==> src/rtl/apb_slave_regfile.sv <==
// APB completer with a bank of NUM_REGS read/write registers and per-access wait states.
// Define APB_SLV_RAND_WAIT_EN for LFSR-driven wait states (0..3) instead of WAIT_CYCLES.
module apb_slave_regfile #(
  parameter int ADDR_W      = 32,
  parameter int DATA_W      = 32,
  parameter int NUM_REGS    = 16,
  parameter int WAIT_CYCLES = 0
) (
  input  logic              clk,
  input  logic              rst_n,
  input  logic              psel,
  input  logic              penable,
  input  logic              pwrite,
  input  logic [ADDR_W-1:0] paddr,
  input  logic [DATA_W-1:0] pwdata,
  output logic [DATA_W-1:0] prdata,
  output logic              pready,
  output logic              pslverr
);
  localparam int IDX_W = ADDR_W - 2;
  localparam int RI_W  = (NUM_REGS > 1) ? $clog2(NUM_REGS) : 1;
  localparam logic [IDX_W-1:0] LIMIT = IDX_W'(NUM_REGS);

  typedef enum logic {IDLE, ACCESS} state_e;

  state_e              state_q, state_d;
  logic [3:0]          cnt_q, cnt_d;
  logic                wr_q, wr_d, err_q, err_d;
  logic [RI_W-1:0]     ridx_q, ridx_d;
  logic [DATA_W-1:0]   wdata_q, wdata_d, prdata_q, prdata_d;
  logic [DATA_W-1:0]   regs_q [NUM_REGS];
  logic [IDX_W-1:0]    idx;
  logic [RI_W-1:0]     ridx;
  logic                in_range, setup, commit;
  logic [3:0]          wait_val;

  assign idx      = paddr[ADDR_W-1:2];
  assign ridx     = idx[RI_W-1:0];
  assign in_range = (idx < LIMIT);
  assign setup    = (state_q == IDLE) && psel && !penable;

  // Outputs depend on registered state only.
  assign pready  = (state_q == ACCESS) && (cnt_q == 4'd0);
  assign pslverr = pready && err_q;
  assign prdata  = prdata_q;
  assign commit  = pready && psel && penable && wr_q && !err_q;

`ifdef APB_SLV_RAND_WAIT_EN
  logic [3:0] lfsr_q;

  // x^4+x^3+1; the current value sets this access's wait, then it steps.
  always_ff @(posedge clk or negedge rst_n) begin
    if (!rst_n)     lfsr_q <= 4'b1001;
    else if (setup) lfsr_q <= {lfsr_q[2:0], lfsr_q[3] ^ lfsr_q[2]};
  end

  assign wait_val = {2'b00, lfsr_q[1:0]};
`else
  assign wait_val = 4'(WAIT_CYCLES);
`endif

  always_comb begin
    state_d  = state_q;
    cnt_d    = cnt_q;
    wr_d     = wr_q;
    err_d    = err_q;
    ridx_d   = ridx_q;
    wdata_d  = wdata_q;
    prdata_d = prdata_q;
    case (state_q)
      IDLE: begin
        if (setup) begin
          state_d = ACCESS;
          cnt_d   = wait_val;
          wr_d    = pwrite;
          err_d   = !in_range;
          ridx_d  = ridx;
          wdata_d = pwdata;
          if (!pwrite) prdata_d = in_range ? regs_q[ridx] : '0;
        end
      end
      ACCESS: begin
        // Losing psel mid-access abandons the transfer without a response.
        if (!psel) begin
          state_d = IDLE;
          cnt_d   = 4'd0;
        end else if (cnt_q != 4'd0) begin
          cnt_d = cnt_q - 4'd1;
        end else begin
          state_d = IDLE;
        end
      end
      default: state_d = IDLE;
    endcase
  end

  always_ff @(posedge clk or negedge rst_n) begin
    if (!rst_n) begin
      state_q  <= IDLE;
      cnt_q    <= 4'd0;
      wr_q     <= 1'b0;
      err_q    <= 1'b0;
      ridx_q   <= '0;
      wdata_q  <= '0;
      prdata_q <= '0;
    end else begin
      state_q  <= state_d;
      cnt_q    <= cnt_d;
      wr_q     <= wr_d;
      err_q    <= err_d;
      ridx_q   <= ridx_d;
      wdata_q  <= wdata_d;
      prdata_q <= prdata_d;
    end
  end

  always_ff @(posedge clk or negedge rst_n) begin
    if (!rst_n) begin
      for (int i = 0; i < NUM_REGS; i++) regs_q[i] <= '0;
    end else if (commit) begin
      regs_q[ridx_q] <= wdata_q;
    end
  end

endmodule
==> config.mk <==
export PLATFORM = ihp-sg13g2
export DESIGN_NAME = apb_slave_regfile
export DESIGN_NICKNAME = d
export VERILOG_FILES = /design/src/rtl/apb_slave_regfile.sv
export SDC_FILE = /design/constraint.sdc
export NUM_CORES = 1
export LEC_CHECK = 0
export ABC_AREA = 1
export BUFFER_PORTS_ARGS = -buffer_cell sg13g2_buf_2
export CAP_MARGIN = 40
export CORE_MARGIN = 20
export CORE_UTILIZATION = 62
export DETAILED_ROUTE_END_ITERATION = 10
export HOLD_SLACK_MARGIN = 0.02
export PLACE_DENSITY = 0.82
export REMOVE_ABC_BUFFERS = 1
export SLEW_MARGIN = 20
export SYNTH_ARGS = -nofsm -noshare
export SYNTH_HDL_FRONTEND = slang
export SYNTH_SLANG_ARGS = --single-unit
==> constraint.sdc <==
create_clock -name clk -period 1.6 [get_ports clk]
set_input_delay 0.16 -clock clk [delete_from_list [all_inputs] [get_ports clk]]
set_output_delay 0.16 -clock clk [all_outputs]
set_load 0.02 [all_outputs]
== Word-level counts from Yosys, hierarchy flattened ==
Index checks and enable logic that the tools add are counted.
Word-level totals
  bits in registers: 587
  output and inout port bits: 34
  word-level logic and storage cells: 66
Operators by class
  add/sub/neg operators: 1
  order comparisons: 4
  equality and inequality tests: 2
  multiplexer cells: 15
  bitwise logic cells: 4
  reduce and logical (&&, ||, !) cells: 17
Operator list (number)
  bitwise mux 512 bit: 1
  binary-select mux 32 bit (select 4 bit): 1
  demux 32 bit (select 4 bit): 1
  2-to-1 mux 32 bit: 4
  less-than comparator 30 x 5 -> 1 bit, second input constant: 1
  2-to-1 mux 4 bit: 3
  >= comparator 5 bit, second input constant: 2
  inverter 4 -> 5 bit: 2
  logical AND 1 bit: 9
  case mux 4 bit (2 select lines): 1
  less-than comparator 5 x 1 -> 1 bit, second input constant: 1
  logical NOT 4 bit: 1
  AND reduction 2 bit: 2
  nonzero test 4 bit: 1
  subtractor 4 x 1 -> 4 bit, second input constant: 1
  logical NOT 1 bit: 3
  2-to-1 mux 1 bit: 3
  != test 3 x 2 -> 1 bit, second input constant: 1
  AND reduction 3 bit: 1
  != test 2 bit, second input constant: 1
  inverter 1 bit: 2
  case mux 1 bit (2 select lines): 1

== Longest topological paths before layout ==
Gate-level depths: netlist of run 1.
  word-level depth: 6
  mapped depth: 11
  gate-level depth less buffers: 7

== Worst setup path after synthesis of run 1 ==
Ideal clock, no wire load.
  path kind: reg2reg
  start: register cnt_q[0]
  end: register regs_q[117] (netlist bit)
  library setup time: 0.118 ns
  arrival time: 1.121 ns
  data required time: 1.482 ns
  setup slack: 0.361 ns
  stages on the path, launching flop included: 12
  buffers on the path: 5
  clock period less this slack: 1.239 ns
  cells stage by stage: dfrbpq_1 > buf_8 > nor2_2 > nand3_1 > buf_4 > nor4_2 > buf_8 > nand3_1 > buf_4 > buf_8 > nand2_2 > nand2_2
On the way
  word-level cells in the longest chain between the ends: 6
Ends and longest elaborated chain
  from (decl): line 27  | logic [3:0] cnt_q, cnt_d;
  from (signal assigned): line 108  | cnt_q <= cnt_d;
  logical NOT 4 bit: line 43  | assign pready = (state_q == ACCESS) && (cnt_q == 4'd0);
  logical AND 1 bit: line 43
  logical AND 1 bit (4 in a row): line 46  | assign commit = pready && psel && penable && wr_q && !err_q;
  to (signal, indexed assignment): line 121  | regs_q[ridx_q] <= wdata_q;
  to (decl): line 31  | logic [DATA_W-1:0] regs_q [NUM_REGS];
Every way passes these cells.
A chain may end at the register's enable or synchronous reset.

== Worst setup path after layout of run 1 ==
  start: register cnt_q[0]
  end: register regs_q[456] (netlist bit)
The elaborated chain is that of the path after synthesis.

==> results of run 1 <==
-- metal layers --
metal	global-route usage	vias to the layer above
Metal1	-	14300
Metal2	0.354	13900
Metal3	0.227	1884
Metal4	0.0108	54
Metal5	0.000589	-
-- flip-flops by register name (all words and copies together) (netlist names) --
signal and cells:
cnt_q 4, err_q 1, prdata 32, regs_q 512
ridx_q 4, state_q 1, wdata_q 32, wr_q 1
-- final cells by class --
type,instances,area [um^2]
repair buffers,955,9420
multi-input cells,2708,24400
clock buffers,98,4450
inverters,16,87.1
fillers,4021,25800
flip-flops and latches,587,28800
-- final timing paths --
kind                            slack (ns)     endpoint  cells after the start        start
max in group asynchronous             0.83  regs_q[128]                      4        rst_n
min in group asynchronous             0.27  regs_q[187]                      2        rst_n
worst max register to register        0.07  regs_q[456]                     12     cnt_q[0]
worst min register to register        0.28  regs_q[435]                      2  regs_q[435]
worst max-delay path                  0.07  regs_q[456]                     12     cnt_q[0]
worst min-delay path                  0.14     cnt_q[3]                      5      penable
-- logic make-up after synthesis --
family / after synthesis / synth area share
AO/OA/AOI/OAI: 13 / 0.00207
buffers and inverters: 442 / 0.0944
flip-flops: 587 / 0.490
multiplexers: 32 / 0.00989
AND/OR/NAND/NOR: 2663 / 0.404
-- power groups by stage --
stage	Clock [uW]	Sequential [uW]	Combinational [uW]
finish	13400	20500	3990
global route	13800	20500	4260
CTS	13300	20500	3830
detailed placement	0	20600	3710
global placement	0	20600	3630
floorplan	0	21000	1080
-- stage by stage --
step / setup TNS, ns / util / hold slack, ns / instances / setup WS [ns]
final: 0 / 0.722 / 0.137 / 4364 / 0.0736
after global routing: -3.27 / 0.722 / 0.0831 / 4364 / -0.0831
after CTS: 0 / 0.717 / 0.0887 / 4351 / 0.00561
after detailed placement: -0.787 / 0.662 / 0.277 / 4215 / -0.118
after global placement: 0 / 0.662 / 0.270 / 4212 / 0.0902
after floorplan: -3681.31 / - / 0.254 / 3311 / -7.38
-- worst max-delay path, delay by kind of cell, from the launching register on --
family | cells | cell delay, ns
buf+inv | 6 | 0.65
flops | 1 | 0.20
simple gates | 6 | 0.54
-- layout by cell type, fill, tap and decap left out, drive strengths merged --
master       count
nand3          498
nor3             2
nand2         1618
dlygate4sd3     33
nor2b            5
a21oi            7
o21ai            5
a21o             1
nand4          512
mux2            32
dfrbpq         587
buf           1020
nor2            26
nor4             2
inv             16
-- what timing repair did --
action                                  in CTS  in global routing
pin swaps                                    2                  7
endpoints found under the setup margin      13                363
gates resized for setup                      5                 72
hold buffers                                33                  0
setup buffers                                5                 14
hold endpoints to repair                    33                  0
==> results.md, run 1 <==
* Status: finished with violations
* Failing checks: fanout limit
* 1st-pass router iterations at 9
* Drt drc at 0
* Max-slew violations at 0
* GR Util All Layers at 0.145
* Post-synth top flop: dfrbpq_1
* Count leader, synth: nand2_1
* Area Overhead vs Synth at 14.3%
* Die ar. at 0.121 mm^2
* CTS tree: built
* Initial DRC count at 2481
* Clk buf depth at 3
* RSZ-0062 raised after global routing: true
* Metal2 wire length at 64600 um
* Synth area leader: dfrbpq_1
* Worst-Margin Slew at 0.343 ns
* Max Cap Viol at 0
* Share of cells above drive strength 1 at 0.207
* Max-fanout violation count at 1
* Min-delay worst type: input pin to register
* Sw Pwr at 7570 uW
* Chip width at 348 um
* Initial Util at 0.632
* Synthesized cell area at 0.0587 mm^2
* Largest net degree at the start of global routing at 17
* Worst clock skew at 0.0168 ns
* Maximum clock rate at 655 MHz
* DR WL Metal4 at 13000 um
* Slowest stage cell, crit path: dfrbpq_2
* Share of the synthesized area in the top cell type at 0.490
* GP Congestion at 0.533
* Syn_area_per_cell at 15.7 um^2
* Sequential Power Share at 0.542
* Vias per Instance at 6.91
* Hpwl dp at 98900 um
* DR vias at 30100
* Mapped Cells at 3737
* Crit path capture type: register
* Core area at 0.0929 mm^2
* Final setup violation count at 0
* Pwr Total at 37800 uW
* CP Max Fanout at 7
* Logic pwr share at 0.105
* Final net count at 4428
* H-tree levels at 4
* VDD IR max at 0.0184 V
* Clk sink count at 587
* Commonest cells post-synth: nand2_1 (1188), dfrbpq_1 (587), nand4_1 (512)
* Headroom to the max-slew limit at 0.863
* Clock share of power at 0.353
* Critical Path Max Stage Delay at 0.20 ns
* Routed wire length at 138000 um
* Antenna-violating nets left at 0
* Crit start category: register
* Sequential fraction of the synthesis area at 0.490
* Total grt overflow at 0
* YS warnings at 1
* Leakage at 2.09 uW
* Final instance area at 0.0671 mm^2
* Top Metal Used: Metal5
* Vias in the first global route at 28500
* CTS root buf: buf_16
* TritonCTS Buffers at 91
* Worst EP arrival at 1.74 ns
* Site row count at 80
* Placed Area at 0.0615 mm^2
* Antenna violations before repair at 0
* Crit path top cell by count: buf_8
* Latest clock arrival within the worst-skew pair at 0.34 ns
* Synth cell types at 20
* Port bufs at 100
* Power per cell area at 564 mW/mm^2
* Seq cells post-synth at 587
* Period minus WS final at 1.53 ns
* Final Hold Fails at 0
* Die H at 348 um
* Top Ports at 103
* CP Cell Sequence: nor2_2 -> nand3_1 -> buf_2 -> nor4_2 -> buf_8 -> buf_8 -> nand3_1 -> buf_2 -> buf_8 -> buf_8 -> nand2_2 -> nand2_2
* First-pass GRT wire length at 208000 um
* Critical path class: register to register
* Tap cells at 0
* Pint at 30300 uW
* Metal3 WL post-DR at 59600 um
* Top area cells in the synthesized netlist: dfrbpq_1 (49%), nand2_1 (15%), nand4_1 (9.5%)
* Sw Share at 0.200
* # diodes at 0
* WP data required at 1.82 ns
* Routed len/inst at 31.5 um
* Clock transition at path regs at 0.03 ns
* Crit share post-route at 0.954
(Power assumes the default switching activity.)
==> run 2: changes to the inputs <==
- BUFFER_PORTS_ARGS: -buffer_cell sg13g2_buf_2 -> unset
- CORE_UTILIZATION: 62 -> 63
- DONT_BUFFER_PORTS: unset -> 1
- GPL_TIMING_DRIVEN: unset -> 1
==> results.md, run 2 (synthesized netlist as in run 1, its figures left out) <==
* Status: finished with violations
* Failing checks: hold timing, fanout limit
* RSZ-0062 raised after global routing: true
* Power per cell area at 580 mW/mm^2
* Final net count at 4117
* Max-fanout violation count at 3
* Metal2 wire length at 62000 um
* Worst-Margin Slew at 0.886 ns
* Max-slew violations at 0
* FF-to-FF End: regs_q[397]
* DR WL Metal4 at 11600 um
* Routed len/inst at 32.4 um
* Hold_ws at -0.0470 ns
* Vias per Instance at 7.10
* Top Ports at 103
* GP Congestion at 0.525
* Largest Register: regs_q
* VDD IR max at 0.0209 V
* Tap cells at 0
* Critical Path Max Stage Delay at 0.18 ns
* Slowest stage cell, crit path: dfrbpq_2
* Final setup violation count at 0
* Period minus WS final at 1.58 ns
* Most common cell after layout, fill and taps aside: nand2_1
* Worst r2r path cells at 11
* CTS root buf: buf_16
* Initial Util at 0.637
* Max reg flops at 512
* Antenna-violating nets left at 0
* Clk buf depth at 3
* Clock transition at path regs at 0.02 ns
* H-tree levels at 4
* Placed Area at 0.0589 mm^2
* Area Overhead vs Synth at 10.3%
* Antenna violations before repair at 0
* CTS tree: built
* R2R setup slack at 0.02 ns
* Chip width at 345 um
* Max Cap Viol at 0
* Final core occ at 0.702
* Crit path depth at 11
* Commonest non-fill, non-tap cells in the layout: nand2_1 (1184), dfrbpq_1 (585), nand4_1 (512)
* Worst clock skew at 0.00939 ns
* GR Util All Layers at 0.140
* Crit path top cell by count: buf_2
* Top Family by Delay on Critical Path: buffers and inverters
* Total grt overflow at 0
* Crit share post-route at 0.986
* Largest net degree at the start of global routing at 588
* Critical path class: register to register
* Leakage at 2.18 uW
* CP Max Fanout at 8
* Reg2reg start: cnt_q[0]
* Port bufs at 0
* Site row count at 80
* Min-delay worst type: input pin to async pin
* Worst EP arrival at 1.79 ns
* Drt drc at 0
* Final Hold Fails at 8
* Final instance area at 0.0647 mm^2
* DR vias at 28800
* Fillers at 4004
* Die H at 345 um
* Initial DRC count at 2486
* Routed wire length at 131000 um
* Vias in the first global route at 26900
* Latest clock arrival within the worst-skew pair at 0.34 ns
* Core area at 0.0922 mm^2
* TritonCTS Buffers at 91
* Clk sink count at 587
* Die ar. at 0.119 mm^2
* WP data required at 1.82 ns
* Headroom to the max-slew limit at 0.647
* Crit start category: register
* Hpwl dp at 85300 um
* Metal3 WL post-DR at 57400 um
* 1st-pass router iterations at 5
* Crit path capture type: register
* Share of cells above drive strength 1 at 0.197
* First-pass GRT wire length at 196000 um
* # diodes at 0
* CP Buf/Inv Count at 5
* CP Cell Sequence: nor2_2 -> nand3_1 -> buf_2 -> nor4_2 -> buf_2 -> buf_2 -> nand3_1 -> buf_4 -> buf_4 -> nand2_2 -> nand2_1
* Maximum clock rate at 634 MHz
## run 2: repair_timing
action | CTS | global route
resized for setup | 8 | 94
pin swaps | 3 | 7
setup buffers | 6 | 18
setup endpoints to repair | 106 | 556
hold endpoints to repair | 33 | 19
hold buffers | 33 | 1
## run 2: layout make-up
class / instances / area, um^2 / share of cell area
Sequential cell: 587 / 28800 / 0.444
Inverter: 16 / 87.1 / 0.00135
Clock buffer: 98 / 4450 / 0.0687
Timing Repair Buffer: 644 / 7030 / 0.109
Multi-Input combinational cell: 2708 / 24400 / 0.377
## run 2: stage by stage
step	setup TNS, ns	std cells	total power (uW)	setup WS (ns)
finish	0	4053	37500	0.0224
global route	-7.90	4053	38300	-0.0921
detailed placement	-2.91	3898	23900	-0.123
global placement	-1.22	3896	23800	-0.0612
CTS	-0.0557	4035	37200	-0.0350
floorplan	-3681.31	3311	22100	-7.38
## run 2: worst max path at each step
stage | from | end | slack, ns
2_1_floorplan | cnt_q[0] | regs_q[256] | -7.38
3_3_place_gp | cnt_q[0] | regs_q[226] | -0.06
3_5_place_dp | cnt_q[0] | regs_q[145] | -0.12
4_1_cts | cnt_q[0] | regs_q[102] | -0.03
5_1_grt | cnt_q[0] | regs_q[397] | -0.09
6_report | cnt_q[0] | regs_q[397] | 0.02
## run 2: power breakdown
part | internal, uW | switching, uW | total (uW)
Clock | 8890 | 4540 | 13400
Combinational | 1060 | 2550 | 3600
Sequential | 20200 | 251 | 20500
## run 2: worst register-to-register path: cells and delay by family, from the launching register on
kind	cells	stage delay, ns
buffers and inverters	5	0.73
flip-flops	1	0.18
AND/OR/NAND/NOR	6	0.54
## run 2: metal layers
metal,up-vias,track usage,part of all wire
Metal2,13300,0.340,0.47
Metal3,1677,0.220,0.44
Metal1,13700,-,-
Metal4,44,0.00868,0.088
Metal5,-,0.000606,0.0025
==> run 3: changes to the inputs <==
--- a/config.mk
+++ b/config.mk
@@ -11,2 +11,3 @@
 export CORE_UTILIZATION = 63
+export CTS_CLUSTER_DIAMETER = 40
 export DETAILED_ROUTE_END_ITERATION = 10
@@ -21 +22,2 @@
 export SYNTH_SLANG_ARGS = --single-unit
+export TNS_END_PERCENT = 20
==> constraint.sdc (replaced) <==
create_clock -name clk -period 1.6 [get_ports clk]
set_input_delay 0.32 -clock clk [delete_from_list [all_inputs] [get_ports clk]]
set_output_delay 0.32 -clock clk [all_outputs]
set_load 0.02 [all_outputs]
==> results.md, run 3 (synthesized netlist as in run 1, its figures left out) <==
* Antenna violations before repair at 0
* Routed len/inst at 33.6 um
* TritonCTS Buffers at 164
* Die ar. at 0.119 mm^2
* Critical Path Max Stage Delay at 0.20 ns
* Largest Register: regs_q
* Latest clock arrival within the worst-skew pair at 0.40 ns
* Vias per Instance at 7.13
* Crit path capture type: register
* Max-fanout violation count at 4
* Hold_ws at 0.150 ns
* Clk buf depth at 4
* CP Cell Sequence: nor2_2 -> nand3_1 -> nor4_2 -> buf_8 -> buf_8 -> nand3_1 -> buf_8 -> buf_2 -> nand2_2 -> nand2_1
* Fin worst setup slack at -0.0569 ns
* GP Congestion at 0.524
* VDD IR max at 0.0264 V
* Max-slew violations at 0
* Port bufs at 0
* Max Cap Viol at 0
* Area Overhead vs Synth at 18.8%
* Core area at 0.0922 mm^2
* Clock transition at path regs at 0.02 ns
* H-tree levels at 5
* Pre-CTS setup slack at -0.335 ns
* # diodes at 0
* First-pass GRT wire length at 209000 um
* Slowest stage cell, crit path: nand3_1
* Worst EP arrival at 1.92 ns
* Max reg flops at 512
* Initial Util at 0.637
* Tap cells at 0
* Maximum clock rate at 604 MHz
* Final Hold Fails at 0
* Headroom to the max-slew limit at 0.712
* Antenna-violating nets left at 0
* Period minus WS final at 1.66 ns
* Final core occ at 0.756
* Vias in the first global route at 27900
* Routed wire length at 141000 um
* Final net count at 4187
* CTS root buf: buf_16
* GR Util All Layers at 0.149
* RSZ-0062 raised after global routing: true
* Min-delay worst type: input pin to register
* Power per cell area at 693 mW/mm^2
* Commonest non-fill, non-tap cells in the layout: nand2_1 (1182), dfrbpq_1 (586), nand4_1 (512)
* Share of cells above drive strength 1 at 0.226
* Drt drc at 0
* Top Ports at 103
* Worst clock skew at 0.0127 ns
* Leakage at 2.05 uW
* Final instance area at 0.0697 mm^2
* Status: finished with violations
* Total grt overflow at 0
* Worst-Margin Slew at 0.721 ns
* Crit share post-route at 1.04
* 1st-pass router iterations at 8
* CP Max Fanout at 7
* Placed Area at 0.0595 mm^2
* Hpwl dp at 84700 um
* Die H at 345 um
* Crit start category: register
* Largest net degree at the start of global routing at 588
* Crit path top cell by count: buf_8
* Final setup violation count at 4
* Critical path class: register to register
* Site row count at 80
* DR vias at 30000
* Initial DRC count at 2749
* Failing checks: fanout limit, setup timing
* CTS tree: built
* Chip width at 345 um
* WP data required at 1.87 ns
* Most common cell after layout, fill and taps aside: nand2_1
* Clk sink count at 587
* R2R setup slack at -0.06 ns
[run 3: cell count changes in the layout (fill, tap and decap cells not counted), sizes merged]
cell,previous run,this run
buf,708,806
inv,16,71
dlygate4sd3,34,33
[run 3: through the flow]
stage	total power [uW]	instances	TNS, ns
final	48300	4205	-0.0719
after global routing	49200	4205	-6.77
after CTS	47900	4197	-0.0467
after detailed placement	23900	3914	-21.22
after global placement	23900	3910	-24.33
after floorplan	22100	3311	-3690.15
[run 3: cell type report]
class | instances | area [um^2]
fillers | 3436 | 22500
repair buffers | 641 | 7340
flip-flops and latches | 587 | 28800
clock buffers | 198 | 8680
inverters | 16 | 88.9
multi-input cells | 2708 | 24400
clock inverters | 55 | 415
[run 3: worst max-delay path, delay by kind of cell, from the launching register on]
family	cells	cell delay, ns
buffers and inverters	4	0.52
DFF	1	0.19
and+or+nand+nor	6	0.79
[run 3: layer usage]
layer | wire length, um | part of all wire | global-route usage
Metal2 | 67300 | 0.48 | 0.374
Metal3 | 60300 | 0.43 | 0.230
Metal4 | 13300 | 0.094 | 0.00765
Metal5 | 292 | 0.0021 | 0
[run 3: timing repair]
item                                   CTS  global route
cloned                                   0             1
setup endpoints to repair              111           588
hold buffers                            28             5
setup buffers                            2             0
gates resized for setup                 12            63
endpoints found under the hold margin   28             5
[run 3: final timing paths]
path,from,end,cells after the start
hold / removal,paddr[5],prdata[25],3
max in group asynchronous,rst_n,regs_q[231],2
setup reg to reg,cnt_q[0],regs_q[297],10
setup / recovery,cnt_q[0],regs_q[297],10
hold reg to reg,regs_q[229],regs_q[229],2
min in group asynchronous,rst_n,regs_q[473],1
[run 3: power by group]
part	switching [uW]	internal (uW)	total (uW)
sequential	268	20200	20500
clock	6560	17500	24100
combinational	2680	1040	3730
total	9510	38800	48300
